$ cat src/rtl/reply_tx_buffer_pkg.sv
// ----------------------------------------------------------------------------
// reply_tx_pkg
// Shared types and constants for the reply transmit buffer.
//   BYTE_W        : width of a reply byte
//   ENTRY_W       : width of one FIFO entry, {last, data}
//   DEFAULT_DEPTH : default number of FIFO entries
//   entry_t       : packed view of a FIFO entry
//   state_t       : transmit FSM state encoding; CSUM_LOAD exists only when
//                   REPLY_TX_CHECKSUM_EN is defined
// ----------------------------------------------------------------------------
package reply_tx_pkg;

    localparam int BYTE_W        = 8;
    localparam int ENTRY_W       = BYTE_W + 1;
    localparam int DEFAULT_DEPTH = 16;

    typedef struct packed {
        logic              last;
        logic [BYTE_W-1:0] data;
    } entry_t;

    typedef enum logic [2:0] {
        ST_IDLE,
        ST_LOAD,
        ST_START,
        ST_WAIT_ACK,
        ST_WAIT_DONE
`ifdef REPLY_TX_CHECKSUM_EN
        ,
        ST_CSUM_LOAD
`endif
    } state_t;

endpackage

$ cat src/rtl/reply_tx_buffer_if.sv
// ----------------------------------------------------------------------------
// reply_tx_buffer_if
// Groups the reply-byte input handshake, the UART byte interface and the
// status outputs of reply_tx_buffer.
//   in_valid/in_data/in_last/in_ready : reply byte stream from cmd_handler
//   tx_busy/tx_start/tx_data          : UART transmitter byte interface
//   fifo_level/overflow/idle          : status
// Modports:
//   slave  : the buffer itself
//   master : the environment (cmd_handler + UART side)
// ----------------------------------------------------------------------------
interface reply_tx_buffer_if #(
    parameter int ADDR_W = $clog2(reply_tx_pkg::DEFAULT_DEPTH)
);
    logic                           in_valid;
    logic [reply_tx_pkg::BYTE_W-1:0] in_data;
    logic                           in_last;
    logic                           in_ready;
    logic                           tx_busy;
    logic                           tx_start;
    logic [reply_tx_pkg::BYTE_W-1:0] tx_data;
    logic [ADDR_W:0]                fifo_level;
    logic                           overflow;
    logic                           idle;

    modport slave (
        input  in_valid, in_data, in_last, tx_busy,
        output in_ready, tx_start, tx_data, fifo_level, overflow, idle
    );

    modport master (
        output in_valid, in_data, in_last, tx_busy,
        input  in_ready, tx_start, tx_data, fifo_level, overflow, idle
    );

endinterface

$ cat src/rtl/reply_tx_buffer_byte_fifo.sv
// ----------------------------------------------------------------------------
// byte_fifo
// Synchronous single-clock FIFO, synchronous active-low reset.
//   clkin     : clock
//   reset     : synchronous active-low reset (pointers and level only)
//   wr_en_i   : write request; ignored while full
//   wr_data_i : entry to write
//   rd_en_i   : pop request; ignored while empty
//   rd_data_o : head entry (valid while !empty_o)
//   full_o    : level == DEPTH
//   empty_o   : level == 0
//   level_o   : number of stored entries, 0..DEPTH
// DEPTH must be a power of two so the pointers wrap by plain overflow.
// ----------------------------------------------------------------------------
module byte_fifo #(
    parameter int DEPTH  = 16,
    parameter int ADDR_W = 4,
    parameter int WIDTH  = 9
) (
    input  logic              clkin,
    input  logic              reset,
    input  logic              wr_en_i,
    input  logic [WIDTH-1:0]  wr_data_i,
    input  logic              rd_en_i,
    output logic [WIDTH-1:0]  rd_data_o,
    output logic              full_o,
    output logic              empty_o,
    output logic [ADDR_W:0]   level_o
);

    localparam logic [ADDR_W:0] FULL_LEVEL = (ADDR_W + 1)'(DEPTH);

    logic [WIDTH-1:0]  mem_q [DEPTH];
    logic [ADDR_W-1:0] wr_ptr_q, wr_ptr_d;
    logic [ADDR_W-1:0] rd_ptr_q, rd_ptr_d;
    logic [ADDR_W:0]   level_q, level_d;
    logic              do_wr, do_rd;

    assign do_wr = wr_en_i && !full_o;
    assign do_rd = rd_en_i && !empty_o;

    // NOTE: every variable gets a default at the top of always_comb so no
    // path leaves it unassigned, which would otherwise infer a latch.
    always_comb begin
        wr_ptr_d = wr_ptr_q;
        rd_ptr_d = rd_ptr_q;
        level_d  = level_q;
        if (do_wr) wr_ptr_d = wr_ptr_q + 1'b1;
        if (do_rd) rd_ptr_d = rd_ptr_q + 1'b1;
        // Simultaneous write and pop leave the level unchanged.
        case ({do_wr, do_rd})
            2'b10:   level_d = level_q + 1'b1;
            2'b01:   level_d = level_q - 1'b1;
            default: level_d = level_q;
        endcase
    end

    // NOTE: state registers use non-blocking assignments so every flop
    // samples the pre-edge values, independent of statement order.
    always_ff @(posedge clkin) begin
        if (!reset) begin
            wr_ptr_q <= '0;
            rd_ptr_q <= '0;
            level_q  <= '0;
        end else begin
            wr_ptr_q <= wr_ptr_d;
            rd_ptr_q <= rd_ptr_d;
            level_q  <= level_d;
        end
    end

    // NOTE: the storage array is deliberately not reset; emptiness is
    // tracked by the level, so stale contents are never observed.
    always_ff @(posedge clkin) begin
        if (do_wr) mem_q[wr_ptr_q] <= wr_data_i;
    end

    assign rd_data_o = mem_q[rd_ptr_q];
    assign full_o    = (level_q == FULL_LEVEL);
    assign empty_o   = (level_q == '0);
    assign level_o   = level_q;

endmodule

$ cat src/rtl/reply_tx_buffer.sv
// ----------------------------------------------------------------------------
// reply_tx_buffer
// Queues reply bytes from cmd_handler and feeds them one at a time to the
// UART transmitter, so the reply stream never depends on line speed.
//   clkin : system clock (shared with cmd_handler and the UART)
//   reset : synchronous active-low reset
//   bus   : reply_tx_buffer_if.slave
//           in_valid/in_data/in_last/in_ready - reply byte input
//           tx_busy/tx_start/tx_data          - UART byte interface
//           fifo_level/overflow/idle          - status
// Build option:
//   REPLY_TX_CHECKSUM_EN - after each byte flagged last, send one extra byte
//                          holding the XOR of every byte of that reply.
// ----------------------------------------------------------------------------
module reply_tx_buffer
    import reply_tx_pkg::*;
#(
    parameter int DEPTH  = DEFAULT_DEPTH,
    parameter int ADDR_W = $clog2(DEPTH)
) (
    input  logic              clkin,
    input  logic              reset,
    reply_tx_buffer_if.slave  bus
);

    state_t            state_q;
    logic              tx_start_q;
    logic [BYTE_W-1:0] tx_data_q;
    logic              overflow_q;

    logic              fifo_full, fifo_empty, fifo_pop;
    logic [ENTRY_W-1:0] fifo_rd_data;
    logic [ADDR_W:0]   fifo_level;
    entry_t            head;

`ifdef REPLY_TX_CHECKSUM_EN
    logic              last_q;
    logic [BYTE_W-1:0] csum_acc_q;
    logic              csum_q;    // the byte in flight is the checksum byte
`else
    // The last flag is carried through the FIFO but has no consumer here.
    logic              unused_last;
    assign unused_last = head.last;
`endif

    assign fifo_pop = (state_q == ST_LOAD);
    assign head     = entry_t'(fifo_rd_data);

    byte_fifo #(
        .DEPTH  (DEPTH),
        .ADDR_W (ADDR_W),
        .WIDTH  (ENTRY_W)
    ) u_fifo (
        .clkin     (clkin),
        .reset     (reset),
        .wr_en_i   (bus.in_valid),
        .wr_data_i ({bus.in_last, bus.in_data}),
        .rd_en_i   (fifo_pop),
        .rd_data_o (fifo_rd_data),
        .full_o    (fifo_full),
        .empty_o   (fifo_empty),
        .level_o   (fifo_level)
    );

    // tx_start is registered: it is raised on entry to START and dropped on
    // the next edge, so it is high for exactly the START cycle.
    always_ff @(posedge clkin) begin
        if (!reset) begin
            state_q    <= ST_IDLE;
            tx_start_q <= 1'b0;
            tx_data_q  <= '0;
            overflow_q <= 1'b0;
`ifdef REPLY_TX_CHECKSUM_EN
            last_q     <= 1'b0;
            csum_acc_q <= '0;
            csum_q     <= 1'b0;
`endif
        end else begin
            if (bus.in_valid && fifo_full) overflow_q <= 1'b1;
            tx_start_q <= 1'b0;

            case (state_q)
                ST_IDLE: begin
                    if (!fifo_empty && !bus.tx_busy) state_q <= ST_LOAD;
                end
                ST_LOAD: begin
                    tx_data_q  <= head.data;
`ifdef REPLY_TX_CHECKSUM_EN
                    last_q     <= head.last;
`endif
                    tx_start_q <= 1'b1;
                    state_q    <= ST_START;
                end
                ST_START: begin
`ifdef REPLY_TX_CHECKSUM_EN
                    // The checksum byte itself must not fold into the next reply.
                    if (!csum_q) csum_acc_q <= csum_acc_q ^ tx_data_q;
`endif
                    state_q <= ST_WAIT_ACK;
                end
                ST_WAIT_ACK: begin
                    if (bus.tx_busy) state_q <= ST_WAIT_DONE;
                end
                ST_WAIT_DONE: begin
                    if (!bus.tx_busy) begin
`ifdef REPLY_TX_CHECKSUM_EN
                        if (last_q && !csum_q) begin
                            state_q <= ST_CSUM_LOAD;
                        end else begin
                            csum_q  <= 1'b0;
                            state_q <= ST_IDLE;
                        end
`else
                        state_q <= ST_IDLE;
`endif
                    end
                end
`ifdef REPLY_TX_CHECKSUM_EN
                ST_CSUM_LOAD: begin
                    // Accumulator already holds every byte of the reply,
                    // including the last one folded in during its START.
                    tx_data_q  <= csum_acc_q;
                    csum_acc_q <= '0;
                    csum_q     <= 1'b1;
                    tx_start_q <= 1'b1;
                    state_q    <= ST_START;
                end
`endif
                default: state_q <= ST_IDLE;
            endcase
        end
    end

    assign bus.in_ready   = !fifo_full;
    assign bus.tx_start   = tx_start_q;
    assign bus.tx_data    = tx_data_q;
    assign bus.fifo_level = fifo_level;
    assign bus.overflow   = overflow_q;
    assign bus.idle       = fifo_empty && (state_q == ST_IDLE);

endmodule

$ cat src/flat_wrapper.sv
// flat-port wrapper written by rule: the top's interface ports become plain ports
module reply_tx_buffer_flat import reply_tx_pkg::*;
#(
    parameter int DEPTH  = DEFAULT_DEPTH,
    parameter int ADDR_W = $clog2(DEPTH)
)
  (clkin, reset, bus_in_valid, bus_in_data, bus_in_last, bus_tx_busy, bus_in_ready, bus_tx_start, bus_tx_data, bus_fifo_level, bus_overflow, bus_idle);
  reply_tx_buffer_if #(.ADDR_W(ADDR_W)) bus_i ();
  input  logic clkin;
  input  logic reset;
  input wire logic [$bits(bus_i.in_valid)-1:0] bus_in_valid;
  input wire logic [$bits(bus_i.in_data)-1:0] bus_in_data;
  input wire logic [$bits(bus_i.in_last)-1:0] bus_in_last;
  input wire logic [$bits(bus_i.tx_busy)-1:0] bus_tx_busy;
  output wire logic [$bits(bus_i.in_ready)-1:0] bus_in_ready;
  output wire logic [$bits(bus_i.tx_start)-1:0] bus_tx_start;
  output wire logic [$bits(bus_i.tx_data)-1:0] bus_tx_data;
  output wire logic [$bits(bus_i.fifo_level)-1:0] bus_fifo_level;
  output wire logic [$bits(bus_i.overflow)-1:0] bus_overflow;
  output wire logic [$bits(bus_i.idle)-1:0] bus_idle;
  assign bus_i.in_valid = bus_in_valid;
  assign bus_i.in_data = bus_in_data;
  assign bus_i.in_last = bus_in_last;
  assign bus_i.tx_busy = bus_tx_busy;
  assign bus_in_ready = bus_i.in_ready;
  assign bus_tx_start = bus_i.tx_start;
  assign bus_tx_data = bus_i.tx_data;
  assign bus_fifo_level = bus_i.fifo_level;
  assign bus_overflow = bus_i.overflow;
  assign bus_idle = bus_i.idle;
  reply_tx_buffer #(.DEPTH(DEPTH), .ADDR_W(ADDR_W)) u_core (.clkin(clkin), .reset(reset), .bus(bus_i));
endmodule
$ cat config.mk
export PLATFORM = ihp-sg13g2
export DESIGN_NAME = reply_tx_buffer_flat
export DESIGN_NICKNAME = d
export VERILOG_FILES = /design/src/rtl/reply_tx_buffer_pkg.sv /design/src/rtl/reply_tx_buffer_if.sv /design/src/rtl/reply_tx_buffer_byte_fifo.sv /design/src/rtl/reply_tx_buffer.sv /design/src/flat_wrapper.sv
export SDC_FILE = /design/constraint.sdc
export NUM_CORES = 1
export LEC_CHECK = 0
export BUFFER_PORTS_ARGS = -buffer_cell sg13g2_buf_1
export CORE_ASPECT_RATIO = 0.7
export CORE_MARGIN = 20
export CORE_UTILIZATION = 49
export CTS_CLUSTER_SIZE = 5
export DETAILED_ROUTE_END_ITERATION = 6
export GPL_TIMING_DRIVEN = 0
export HOLD_SLACK_MARGIN = 0.06
export PLACE_DENSITY = 0.8
export SLEW_MARGIN = 30
export SYNTH_ARGS = -nofsm -noshare
export SYNTH_HDL_FRONTEND = slang
export SYNTH_SLANG_ARGS = --single-unit
$ cat constraint.sdc
create_clock -name clkin -period 1.7 [get_ports clkin]
set_input_delay 0.17 -clock clkin [delete_from_list [all_inputs] [get_ports clkin]]
set_output_delay 0.17 -clock clkin [all_outputs]
set_load 0.01 [all_outputs]
=== Word-level counts from Yosys, hierarchy flattened ===
Memories as Yosys holds them, arrays and structs flattened. A register that Yosys moved wholly into a read port is not among the register bits.
Index checks and enable logic that the tools add are counted.

* Bits in registers: 18
* Memory bits (writable): 144
* Bits of input ports: 13
* Word-level logic and storage cells: 42
* Memories kept: 1

* Add/subtract/negate cells: 4
* Eq/ne operators: 10
* Muxes and demuxes: 8
* Reduce and logical (&&, ||, !) cells: 13

{| class="wikitable"
|+ Memory list
! name !! depth !! bits a word !! rd ports !! clocked after Yosys merged registers in !! wr ports !! RTL line !! RTL
|-
| u_core.u_fifo.mem_q || 16 || 9 || 1 || 1 || 1 || reply_tx_buffer_byte_fifo.sv:33 || <nowiki>logic [WIDTH-1:0] mem_q [DEPTH];</nowiki>
|}

{| class="wikitable"
|+ Operators by type and width
! operator !! number
|-
| 3-bit case mux with 5 select lines || 1
|-
| 5-bit case mux with 2 select lines || 1
|-
| 3-bit two-way mux || 3
|-
| 4-bit by 1-bit adder with 4-bit output (second input constant) || 2
|-
| 3-bit by 2-bit equality test with 1-bit output (second input constant) || 2
|-
| 5-bit by 1-bit adder with 5-bit output (second input constant) || 1
|-
| 5-bit equality test (second input constant) || 1
|-
| 1-bit logical AND || 5
|-
| 5-bit zero test || 1
|-
| 5-bit by 1-bit subtractor with 5-bit output (second input constant) || 1
|-
| 1-bit zero test || 4
|-
| 2-bit inequality test (second input constant) || 2
|-
| 3-bit by 1-bit equality test with 1-bit output (second input constant) || 1
|-
| 3-bit equality test (second input constant) || 1
|-
| 3-bit zero test || 1
|-
| 1-bit two-way mux || 3
|-
| 3-bit AND reduction || 1
|-
| 2-bit by 1-bit equality test with 1-bit output (second input constant) || 1
|-
| 2-bit equality test (second input constant) || 1
|-
| 2-bit by 1-bit inequality test with 1-bit output (second input constant) || 1
|-
| 2-bit nonzero test || 1
|}

=== Depth between registers and ports, before layout ===
Gate-level depths: netlist of the first run.

* Depth in word-level cells: 5
* Depth in mapped cells: 7
* Mapped depth without buffers: 5

=== Cells and area by module ===
Synthesis of the first run repeated with hierarchy kept, for this count alone.

* Cell total of the unflattened synthesis: 588
* Area total of the unflattened synthesis: 15078.8 um2

{| class="wikitable"
|+ Modules (own cells, without submodules)
! module !! times used !! cells each !! area each (um2) !! sequential area each (um2)
|-
| byte_fifo || 1 || 528 || 13921.2 || 7887.2
|-
| reply_tx_buffer || 1 || 60 || 1157.6 || 636.9
|}

=== Worst setup path before layout of the first run ===
No wires, ideal clock.

* Kind: register to register
* From: register u_core.u_fifo.level_q[0] (netlist: u_core.u_fifo.level_o[0])
* To: register u_core.u_fifo.level_q[1] (netlist: u_core.u_fifo.level_o[1])
* Library setup time: 0.124 ns
* Arrival: 1.133 ns
* Data required time: 1.576 ns
* Setup slack: 0.442 ns
* Cell stages (with the launch flop): 8
* Buffers on the path: 2
* Cells stage by stage: dfrbpq_1 buf_8 nor4_2 a21oi_2 buf_8 or4_1 a21o_1 a21oi_2

* Longest elaborated chain between the ends: 5

{| class="wikitable"
|+ RTL lines
! what !! RTL line !! RTL
|-
| start, declared || reply_tx_buffer_byte_fifo.sv:36 || <nowiki>logic [ADDR_W:0] level_q, level_d;</nowiki>
|-
| start signal, assigned || reply_tx_buffer_byte_fifo.sv:68 || <nowiki>level_q <= level_d;</nowiki>
|-
| 5-bit equality test or 5-bit zero test (tied branches) || reply_tx_buffer_byte_fifo.sv:79, reply_tx_buffer_byte_fifo.sv:80 ||
|-
| 1-bit zero test (on tied branches) || reply_tx_buffer_byte_fifo.sv:39, reply_tx_buffer_byte_fifo.sv:40 ||
|-
| 1-bit logical AND (on tied branches) || reply_tx_buffer_byte_fifo.sv:39, reply_tx_buffer_byte_fifo.sv:40 ||
|-
| 2-bit by 1-bit equality test with 1-bit output or 2-bit equality test (tied branches) || reply_tx_buffer_byte_fifo.sv:51 || <nowiki>case ({do_wr, do_rd})</nowiki>
|-
| 5-bit case mux with 2 select lines or 2-bit nonzero test (tied branches) || n/a ||
|}

Several ways; a longest one is shown, not always the timed one.
A chain may end at the register's enable or synchronous reset.

==> results.md, run 1 <==
- H-tree depth: 5
- Top Ports: 30
- Register-to-Register Path Depth: 7
- Metal4 Use GR: less than 1%
- FF-to-FF Start: u_core.u_fifo.rd_ptr_q[1]$_SDFFE_PN0P_
- HPWL after DPL: between 15000 and 20000 um
- Pint: 8.55 mW
- Clock Latency Late Sink: between 0.3 and 0.4 ns
- Reg2Reg Setup Slack: between 0.08 and 0.09 ns
- HP Class: in -> reg
- VDD IR max: 5910 uV
- Pwr Density: 630 nW/um^2
- Overflow after GRT: 0
- Final Setup Violations: 0
- Initial antenna violation count: 0
- MaxCap Viol Count: 0
- Sequential share of power: a little over half
- F_max: a little over 600 MHz
- Post-Route WL: 25600 um
- Failing checks: max-fanout violations
- Area contributors post-synth: dfrbpq_1, mux2_1, mux4_1
- CP Data Arrival Time: about 1.8 ns
- FP Rows: 35
- GRT Util Overall: roughly 8.4%
- Core area: ~26000 um^2
- Crit Reg-Reg Endpoint: u_core.bus.tx_data[4]$_SDFFE_PN0P_
- Gr busiest metal: Metal2
- Wire per inst: approximately 34 um
- Max-slew violations: 0
- Pre-CTS WS: -0.142 ns
- TritonRoute pass-1 iters: 4
- WHS Path Cells: 2
- Cells after synthesis: between 500 and 600
- Pin count of the biggest net entering global routing: 17
- # DRC: 0
- Period utilization: between 90 and 100%
- Metal3 usage: between 10% and 20%
- Worst Tran Pin Value: ~0.43 ns
- Combinational share of power: between 6 and 7%
- Port buffer count: 20
- Hold path start: bus_in_data[4]
- Max-fanout violation count: 1
- FF+latch count, synth: 154
- Area leader, netlist: dfrbpq_1
- Nature of the critical path startpoint: register
- Tapcell count: 0
- Seq/Total Area, Yosys: roughly 57%
- Status: finished, violations left
- Fin nets: 772
- CTS Root Cell: buf_8
- Most frequent cells in the layout: dfrbpq_1, tiehi, mux2_1, buf_1, mux4_1
- CTS sink cnt: 154
- Bufs on Longest Clock Path: 3
- Die Ht: ~180 um
- Psw: approximately 1.7 mW
- CTS tree: done
- Req. time, crit path: between 1.5 and 2 ns
- TritonCTS Buffers: 49
- Leakage: roughly 730 nW
- GR Util Metal2: approximately 20%
- Area delta synth->final: 23.1%
- Sw Ratio: 16.4%
- N_diodes: 0
- Placer Congestion: approximately 0.46
- Yosys top cell area share: a little under three fifths
- Synth warn: 1
- Number of global-route vias before repair: roughly 5k
- Final Core Density: between 60 and 70%
- Slew HR: between 80% and 90%
- Die Area: 41900 um^2
- Initial drt markers: 184
- Fraction of layout cells with a size suffix above 1: ~11%
- RSZ-0062 raised after global routing: true
- Synth Flop Type: dfrbpq_1
- First-pass GRT wire length: around 39000 um
- Antenna Violating Nets Remaining: 0
- Fin crit period: roughly 1.6 ns
- CP Class: reg -> reg
- Hold Vio Cnt, Final: 0
- Reg clk slew, reported paths: around 0.03 ns
- CP Capture Type: register
- Count of cell types in the netlist: 31
- Worst Skew: 0.00833 ns
- Clock power frac: between 30% and 40%
- Pwr Total: 10.2 mW
- Initial Util: 50.9%
- Routed vias: ~4.6k
- Mean number of vias per cell: around 6.0
- Final setup margin: ~0.090 ns
- Die Wd: 236 um
- Hold EP: u_core.u_fifo.mem_q[8][4]$_DFFE_PP_
- Syn Std Cell Area: about 13000 um^2
- Crit path max fanout: 8
- Mapped Avg Cell Area: around 26 um^2
registers in the layout (all words and copies together), names as in the netlist:
name and count:
u_core.bus.overflow 1, u_core.bus.tx_data 8, u_core.bus.tx_start 1, u_core.state_q 3, u_core.u_fifo.level_o 5, u_core.u_fifo.mem_q 128, u_core.u_fifo.rd_ptr_q 4, u_core.u_fifo.wr_ptr_q 4
cell usage after synthesis (all sizes together), types with 3 or more instances:
cell,count
mux4,40
xor2,5
a21oi,15
nor2b,5
nand3,10
mux2,132
nor3,5
and2,7
nand4,3
buf,57
inv,3
nand2,32
nor2,21
dfrbpq,154
xnor2,4
nor4,3
cell type report:
cell class,instances,area [um^2]
repair buffers,47,385
flip-flops and latches,154,7540
clock buffers,49,1500
clock inverters,6,32.7
tie cells,154,1120
inverters,3,16.3
fillers,1164,9670
plain buffers,57,601
multi-input cells,293,5040
stage by stage:
| stage | cell area [um^2] | setup TNS (ns) | hold slack, ns | std cells |
|---|---|---|---|---|
| floorplan | 14300 | 0 | 0.252 | 661 |
| global placement | 14500 | 0 | 0.280 | 681 |
| detailed placement | 14600 | -0.554 | 0.287 | 705 |
| CTS | 16200 | 0 | 0.0680 | 763 |
| global route | 16200 | -0.00895 | 0.0829 | 763 |
| finish | 16200 | 0 | 0.0909 | 763 |
critical path: stages, from the launching register on:
cell	delay (ns)
dfrbpq_1	0.17
buf_2	0.20
buf_2	0.19
buf_2	0.25
mux4_1	0.30
mux4_1	0.18
nand2_1	0.08
a21oi_1	0.09
worst max-delay path by stage:
stage / start / end / depth (start not counted)
floorplan: u_core.u_fifo.level_o[0]$_SDFFE_PN0P_ / u_core.u_fifo.level_o[1]$_SDFFE_PN0P_ / 7
global placement: u_core.u_fifo.rd_ptr_q[1]$_SDFFE_PN0P_ / u_core.bus.tx_data[4]$_SDFFE_PN0P_ / 6
detailed placement: u_core.u_fifo.rd_ptr_q[1]$_SDFFE_PN0P_ / u_core.bus.tx_data[4]$_SDFFE_PN0P_ / 7
CTS: u_core.u_fifo.rd_ptr_q[2]$_SDFFE_PN0P_ / u_core.bus.tx_data[4]$_SDFFE_PN0P_ / 7
global route: u_core.u_fifo.rd_ptr_q[1]$_SDFFE_PN0P_ / u_core.bus.tx_data[4]$_SDFFE_PN0P_ / 7
finish: u_core.u_fifo.rd_ptr_q[1]$_SDFFE_PN0P_ / u_core.bus.tx_data[4]$_SDFFE_PN0P_ / 7
per-layer routing:
layer | wire, um | vias to the layer above | part of all wire [%]
Metal5 | 12 | - | 0.047
Metal4 | 568 | 4 | 2.2
Metal3 | 11700 | 73 | 46
Metal2 | 13300 | 2131 | 52
Metal1 | - | 2343 | -
power groups by stage:
stage                     sequential (mW)  clock (mW)  combinational, mW
final                                5.50        4.04              0.689
after global routing                 5.52        4.20              0.750
after CTS                            5.50        4.04              0.683
after detailed placement             5.54           0              0.670
after global placement               5.52           0              0.634
after floorplan                      5.50           0              0.514
timing repair:
item | 4_1_cts | 5_1_grt
gates cloned | 0 | 0
resized for setup | 3 | 6
hold buffers | 3 | 0
setup buffers | 0 | 0
pin swaps | 0 | 1
hold endpoints to repair | 2 | 0
endpoints found under the setup margin | 7 | 7
cells by family after synthesis:
kind of cell / Yosys count / synth area share (%)
DFF: 154 / 57.2
and+or+nand+nor: 94 / 6.12
AOI/OAI and AO/OA: 18 / 1.36
other: 1 / 0.0550
muxes: 172 / 29.7
buffers and inverters: 60 / 4.61
xor gates and xnor gates: 9 / 0.990
Note: power is estimated with default switching activity, not from simulation.
==> run 2, diff against run 1 <==
==> constraint.sdc (replaced) <==
create_clock -name clkin -period 1.7 [get_ports clkin]
set_input_delay 0.085 -clock clkin [delete_from_list [all_inputs] [get_ports clkin]]
set_output_delay 0.085 -clock clkin [all_outputs]
set_load 0.01 [all_outputs]
==> run 2 against run 1 <==
Net effect: the run still ends with max-fanout violations unresolved; non-clock buffer count grew 9; design area grew 0.85%; maximum frequency grew 0.34%; power grew 0.13%; clock skew shrank 0.00094 ns; sequential cell count is the same; sequential share of layout area shrank 0.39 points; die area is the same; cell count grew 1.2%.
==> results.md, run 2 (synthesis gave the netlist of run 1 again) <==
- CP Class: reg -> reg (unchanged)
- Hold EP: u_core.bus.overflow$_SDFFE_PN0P_ (was u_core.u_fifo.mem_q[8][4]$_DFFE_PP_)
- HPWL after DPL: 18000 um (unchanged)
- First-pass GRT wire length: 39000 um (was 38700 um)
- Mean number of vias per cell: 6.01 (was 5.96)
- Worst Skew: 0.00740 ns (was 0.00833 ns)
- Fin nets: 781 (was 772)
- Tapcell count: 0 (unchanged)
- Hold path start: u_core.bus.overflow$_SDFFE_PN0P_ (was bus_in_data[4])
- Die Area: 41900 um^2 (unchanged)
- CTS sink cnt: 154 (unchanged)
- CP Depth: 6 (was 7)
- F_max: 623 MHz (was 621 MHz)
- CTS Root Cell: buf_8 (unchanged)
- Failing checks: max-fanout violations (unchanged)
- HP Class: reg -> reg (was in -> reg)
- Non-Filler Instances: 772 (was 763)
- Fin crit period: 1.60 ns (was 1.61 ns)
- Die Wd: 236 um (unchanged)
- FP Rows: 35 (unchanged)
- Clock Latency Late Sink: 0.37 ns (about the same)
- Metal2 WL: 13700 um (was 13300 um)
- Nature of the critical path startpoint: register (unchanged)
- Slowest cell delay on critical path: 0.40 ns (was 0.30 ns)
- Multi-input logic area: 5040 um^2 (about the same)
- Post-Route WL: 25900 um (was 25600 um)
- Overflow after GRT: 0 (unchanged)
- Crit Reg-Reg Endpoint: u_core.bus.tx_data[4]$_SDFFE_PN0P_ (unchanged)
- MaxCap Viol Count: 0 (unchanged)
- CP Capture Type: register (unchanged)
- Leakage: 722 nW (was 728 nW)
- Core area: 25900 um^2 (unchanged)
- N_diodes: 0 (unchanged)
- GRT Util Overall: 8.44% (was 8.39%)
- Top cell by count, worst path: buf_1 (was buf_2)
- Slew HR: 82.8% (was 82.9%)
- Metal3 WL post-DR: 11800 um (was 11700 um)
- Reg clk slew, reported paths: 0.03 ns (about the same)
- Bufs on Longest Clock Path: 3 (unchanged)
- Register-to-Register Path Depth: 6 (was 7)
- Register area: 7540 um^2 (unchanged)
- CP max stage cell: buf_1 (was mux4_1)
- Fraction of layout cells with a size suffix above 1: 10.8% (was 11.0%)
- Metal4 wire length: 408 um (was 568 um)
- CTS tree: done (unchanged)
- Pin count of the biggest net entering global routing: 17 (unchanged)
- Top Ports: 30 (unchanged)
- Final Setup Violations: 0 (unchanged)
- Most frequent cells in the layout: dfrbpq_1, tiehi, mux2_1, buf_1, mux4_1 (unchanged)
- Cells after DPL: 705 (unchanged)
- CP Data Arrival Time: 1.84 ns (about the same)
- Area delta synth->final: 24.1% (was 23.1%)
- RSZ-0062 raised after global routing: false (was true)
- Status: finished, violations left (unchanged)
- Period utilization: 94.4% (was 94.7%)
- Placer Congestion: 0.464 (unchanged)
- Crit path max fanout: 8 (unchanged)
- Initial drt markers: 214 (was 184)
- Port buffer count: 20 (unchanged)
- Buf/Inv on CP: 3 (unchanged)
- Max-fanout violation count: 1 (unchanged)
- Wire per inst: 33.5 um (was 33.6 um)
- TritonCTS Buffers: 49 (unchanged)
- Initial Util: 50.9% (unchanged)
- Crit path cell chain: buf_1 > buf_1 > buf_1 > mux4_1 > nand2_1 > a21oi_1 (was buf_2 > buf_2 > buf_2 > mux4_1 > mux4_1 > nand2_1 > a21oi_1)
- Initial antenna violation count: 0 (unchanged)
- Pwr Total: 10.2 mW (about the same)
- TritonRoute pass-1 iters: 4 (unchanged)
- WHS Path Cells: 2 (unchanged)
- H-tree depth: 5 (unchanged)
- Max-slew violations: 0 (unchanged)
- Reg2Reg Setup Slack: 0.1 ns (was 0.09 ns)
- VDD IR max: 5930 uV (was 5910 uV)
- Number of global-route vias before repair: 4984 (was 4934)
- Largest Register: u_core.u_fifo.mem_q (unchanged)
- Hold Vio Cnt, Final: 0 (unchanged)
- Pre-CTS WS: -0.142 ns (unchanged)
- Worst Tran Pin Value: 0.431 ns (was 0.429 ns)
- Final setup margin: 0.0951 ns (was 0.0896 ns)
- Req. time, crit path: 1.93 ns (about the same)
- Final TNS setup: 0 ns (unchanged)
- Fillcell total: 1158 (was 1164)
- Pwr Density: 625 nW/um^2 (was 630 nW/um^2)
- FF-to-FF Start: u_core.u_fifo.rd_ptr_q[0]$_SDFFE_PN0P_ (was u_core.u_fifo.rd_ptr_q[1]$_SDFFE_PN0P_)
- Number of flip-flops in the largest register: 128 (unchanged)
- Routed vias: 4643 (was 4551)
- Antenna Violating Nets Remaining: 0 (unchanged)
- # DRC: 0 (unchanged)
- CP delay by family, top: buffers and inverters (unchanged)
- Die Ht: 177 um (unchanged)
run 2: cell types whose count changed in the layout (fill, tap and decap cells not counted), sizes merged:
| cell | change |
|---|---|
| dlygate4sd3 | +9 |
run 2: per-stage QoR:
stage	util (%)	cell area, um^2	hold slack (ns)
global placement	55.8	14500	0.266
floorplan	-	14300	0.167
global route	63.2	16400	0.316
detailed placement	56.4	14600	0.274
CTS	63.2	16400	0.294
finish	63.2	16400	0.292
run 2: how the worst max path moves through the flow:
stage                                            from                               endpoint  slack [ns]
3_3_place_gp   u_core.u_fifo.rd_ptr_q[1]$_SDFFE_PN0P_     u_core.bus.tx_data[4]$_SDFFE_PN0P_        0.17
6_report       u_core.u_fifo.rd_ptr_q[0]$_SDFFE_PN0P_     u_core.bus.tx_data[4]$_SDFFE_PN0P_         0.1
5_1_grt         u_core.u_fifo.level_o[1]$_SDFFE_PN0P_    u_core.u_fifo.mem_q[9][5]$_DFFE_PP_       0.005
2_1_floorplan   u_core.u_fifo.level_o[0]$_SDFFE_PN0P_  u_core.u_fifo.level_o[1]$_SDFFE_PN0P_        0.44
4_1_cts        u_core.u_fifo.rd_ptr_q[2]$_SDFFE_PN0P_     u_core.bus.tx_data[4]$_SDFFE_PN0P_        0.02
3_5_place_dp   u_core.u_fifo.rd_ptr_q[1]$_SDFFE_PN0P_     u_core.bus.tx_data[4]$_SDFFE_PN0P_       -0.14
run 2: worst reg2reg max path, stage by stage (launching register included):
cell and delay, ns:
dfrbpq_1 0.17, buf_1 0.18, buf_1 0.22, buf_1 0.40, mux4_1 0.32, nand2_1 0.08
a21oi_1 0.09
run 2: per-layer routing:
layer	up-vias	part of all wire, %	global-route usage, %
Metal1	2357	-	-
Metal5	-	0	0
Metal2	2213	53	20.2
Metal3	73	46	14.1
Metal4	0	1.6	0.148
run 2: layout make-up:
cell class,count,area share (%)
inverters,3,0.0997
tie cells,154,6.82
multi-input cells,293,30.7
plain buffers,57,3.61
clock inverters,6,0.199
clock buffers,49,9.18
flip-flops and latches,154,46.1
repair buffers,56,3.28
run 2: report_power, final:
group	switching [mW]	internal, mW	total [mW]
clock	1.24	2.80	4.04
sequential	0.123	5.38	5.50
combinational	0.316	0.389	0.705
run 2: repair_timing:
| action | in CTS | in global routing |
|---|---|---|
| resized for setup | 3 | 5 |
| endpoints found under the hold margin | 56 | 0 |
| setup buffers | 0 | 0 |
| gates cloned | 0 | 0 |
| hold buffers | 12 | 0 |
| pin swaps | 0 | 0 |
| setup endpoints to repair | 7 | 6 |
==> run 3, diff against run 2 <==
--- a/config.mk
+++ b/config.mk
@@ -13,8 +13,9 @@
 export DETAILED_ROUTE_END_ITERATION = 6
 export GPL_TIMING_DRIVEN = 0
 export HOLD_SLACK_MARGIN = 0.06
-export PLACE_DENSITY = 0.8
+export PLACE_DENSITY = 0.79
 export SLEW_MARGIN = 30
 export SYNTH_ARGS = -nofsm -noshare
 export SYNTH_HDL_FRONTEND = slang
+export SYNTH_HIERARCHICAL = 1
 export SYNTH_SLANG_ARGS = --single-unit
==> run 3 against run 2 <==
Net effect: sequential cell count grew 4; die area grew 3.7%; sequential power grew 3%; worst hold slack lost 0.0082 ns; highest routed layer is now Metal5; synthesized cell count grew 7.7%; critical path depth grew 2; design area grew 4.0%; clock skew shrank 0.0018 ns; non-clock buffer count grew 2; the run still ends with max-fanout violations unresolved; critical path type unchanged; synthesized area grew 4.6%; critical endpoint is now u_core/bus.tx_data[5]$_SDFFE_PN0P_.
==> results.md, run 3 <==
- Crit path max fanout: 8 (unchanged)
- Number of global-route vias before repair: 5328 (was 4984)
- HP Class: reg -> reg (unchanged)
- Die Area: 43400 um^2 (was 41900 um^2)
- Top Ports: 30 (unchanged)
- VDD IR max: 9460 uV (was 5930 uV)
- CTS sink cnt: 158 (was 154)
- Reg2Reg Setup Slack: 0.04 ns (was 0.1 ns)
- Pin count of the biggest net entering global routing: 17 (unchanged)
- Fillcell total: 1210 (was 1158)
- Clock Latency Late Sink: 0.37 ns (about the same)
- Number of flip-flops in the largest register: 128 (unchanged)
- # DRC: 0 (unchanged)
- HPWL after DPL: 18500 um (was 18000 um)
- TritonCTS Buffers: 49 (unchanged)
- CP Data Arrival Time: 1.91 ns (was 1.84 ns)
- Fraction of layout cells with a size suffix above 1: 14.7% (was 10.8%)
- Area delta synth->final: 23.4% (was 24.1%)
- MaxCap Viol Count: 0 (unchanged)
- Placer Congestion: 0.471 (was 0.464)
- Period utilization: 97.5% (was 94.4%)
- Most frequent cells in the layout: tiehi, dfrbpq_1, mux2_1, buf_1, buf_8 (was dfrbpq_1, tiehi, mux2_1, buf_1, mux4_1)
- Die Ht: 180 um (was 177 um)
- Worst Tran Pin Value: 0.395 ns (was 0.431 ns)
- First-pass GRT wire length: 38100 um (was 39000 um)
- Initial antenna violation count: 0 (unchanged)
- Overflow after GRT: 0 (unchanged)
- Fin crit period: 1.66 ns (was 1.60 ns)
- Die Wd: 241 um (was 236 um)
- Core area: 27200 um^2 (was 25900 um^2)
- Syn Std Cell Area: 13800 um^2 (was 13200 um^2)
- Reg clk slew, reported paths: 0.03 ns (about the same)
- Leakage: 781 nW (was 722 nW)
- Worst Skew: 0.00561 ns (was 0.00740 ns)
- Slew HR: 84.2% (was 82.8%)
- Multi-input logic area: 5260 um^2 (was 5040 um^2)
- RSZ-0062 raised after global routing: true (was false)
- Antenna Violating Nets Remaining: 0 (unchanged)
- F_max: 603 MHz (was 623 MHz)
- Final setup margin: 0.0425 ns (was 0.0951 ns)
- Final TNS setup: 0 ns (unchanged)
- Bufs on Longest Clock Path: 3 (unchanged)
- Initial Util: 50.7% (was 50.9%)
- Port buffer count: 20 (unchanged)
- Mean number of vias per cell: 5.93 (was 6.01)
- CTS Root Cell: buf_8 (unchanged)
- Hold Vio Cnt, Final: 0 (unchanged)
- TritonRoute pass-1 iters: 4 (unchanged)
- CP Capture Type: register (unchanged)
- Non-Filler Instances: 812 (was 772)
- Commonest non-fill, non-tap cell in the layout: tiehi
- Fin nets: 825 (was 781)
- Post-DP Area: 15300 um^2 (was 14600 um^2)
- Tapcell count: 0 (unchanged)
- Status: finished, violations left (unchanged)
- Final Setup Violations: 0 (unchanged)
- Design area: 17000 um^2 (was 16400 um^2)
- Req. time, crit path: 1.95 ns (was 1.93 ns)
- Register area: 7740 um^2 (was 7540 um^2)
- Mapped Avg Cell Area: 25.2 um^2 (was 26.0 um^2)
- Cells after synthesis: 547 (was 508)
- Max-fanout violation count: 1 (unchanged)
- Routed vias: 4819 (was 4643)
- N_diodes: 0 (unchanged)
- CTS tree: done (unchanged)
- Wire per inst: 30.9 um (was 33.5 um)
- Largest Register: u_core/u_fifo/mem_q (was u_core.u_fifo.mem_q)
- Initial drt markers: 204 (was 214)
- FP Rows: 36 (was 35)
- Pre-CTS WS: -0.239 ns (was -0.142 ns)
- H-tree depth: 5 (unchanged)
- Post-Route WL: 25100 um (was 25900 um)
- CP Class: reg -> reg (unchanged)
- Synth warn: 5 (was 1)
- GRT Util Overall: 7.68% (was 8.44%)
- Pwr Density: 616 nW/um^2 (was 625 nW/um^2)
- Max-slew violations: 0 (unchanged)
- Failing checks: max-fanout violations (unchanged)
- Nature of the critical path startpoint: register (unchanged)
- Cells after DPL: 747 (was 705)
## run 3: metal layers
layer | up-vias | GRT usage (%) | routed length (um) | share of wire (%)
Metal3 | 84 | 13.7 | 12300 | 49
Metal1 | 2494 | - | - | -
Metal4 | 13 | 0.109 | 379 | 1.5
Metal5 | - | 0.356 | 252 | 1.0
Metal2 | 2228 | 16.8 | 12200 | 49
## run 3: power by group
group / total (mW) / internal (mW) / switching (mW)
Combinational: 0.799 / 0.447 / 0.352
Clock: 4.03 / 2.79 / 1.24
Sequential: 5.66 / 5.52 / 0.139
## run 3: area by class of cell
| type | instances | share of cell area (%) |
|---|---|---|
| flip-flops and latches | 158 | 45.5 |
| multi-input cells | 318 | 30.9 |
| clock buffers | 49 | 8.83 |
| tie cells | 158 | 6.73 |
| plain buffers | 56 | 4.34 |
| repair buffers | 59 | 3.28 |
| inverters | 12 | 0.447 |
| clock inverters | 2 | 0.0639 |
## run 3: repair_timing
item | CTS | global route
pin swaps | 2 | 1
hold buffers | 12 | 0
endpoints found under the setup margin | 17 | 26
setup buffers | 3 | 0
hold endpoints to repair | 57 | 0
resized for setup | 6 | 9
## run 3: worst paths after layout
path              depth (start not counted)                             start                                 end
setup / recovery                          8                          register  u_core/bus.tx_data[5]$_SDFFE_PN0P_
hold / removal                            2  u_core/bus.overflow$_SDFFE_PN0P_    u_core/bus.overflow$_SDFFE_PN0P_
setup reg to reg                          8                          register  u_core/bus.tx_data[5]$_SDFFE_PN0P_
hold reg to reg                           2  u_core/bus.overflow$_SDFFE_PN0P_    u_core/bus.overflow$_SDFFE_PN0P_
## run 3: worst max-delay path: stages, from the launching register on
cell	delay, ns
dfrbpq_1	0.17
buf_2	0.18
buf_2	0.19
buf_4	0.21
mux4_1	0.30
a22oi_1	0.16
nand2_1	0.12
and2_1	0.10
mux2_1	0.11
## run 3: stage by stage
step	hold slack, ns	power (mW)	util [%]
final	0.283	10.5	62.5
after global routing	0.289	10.8	62.5
after CTS	0.278	10.5	62.4
after detailed placement	0.272	6.47	56.0
after global placement	0.268	6.40	55.4
after floorplan	0.172	6.23	-
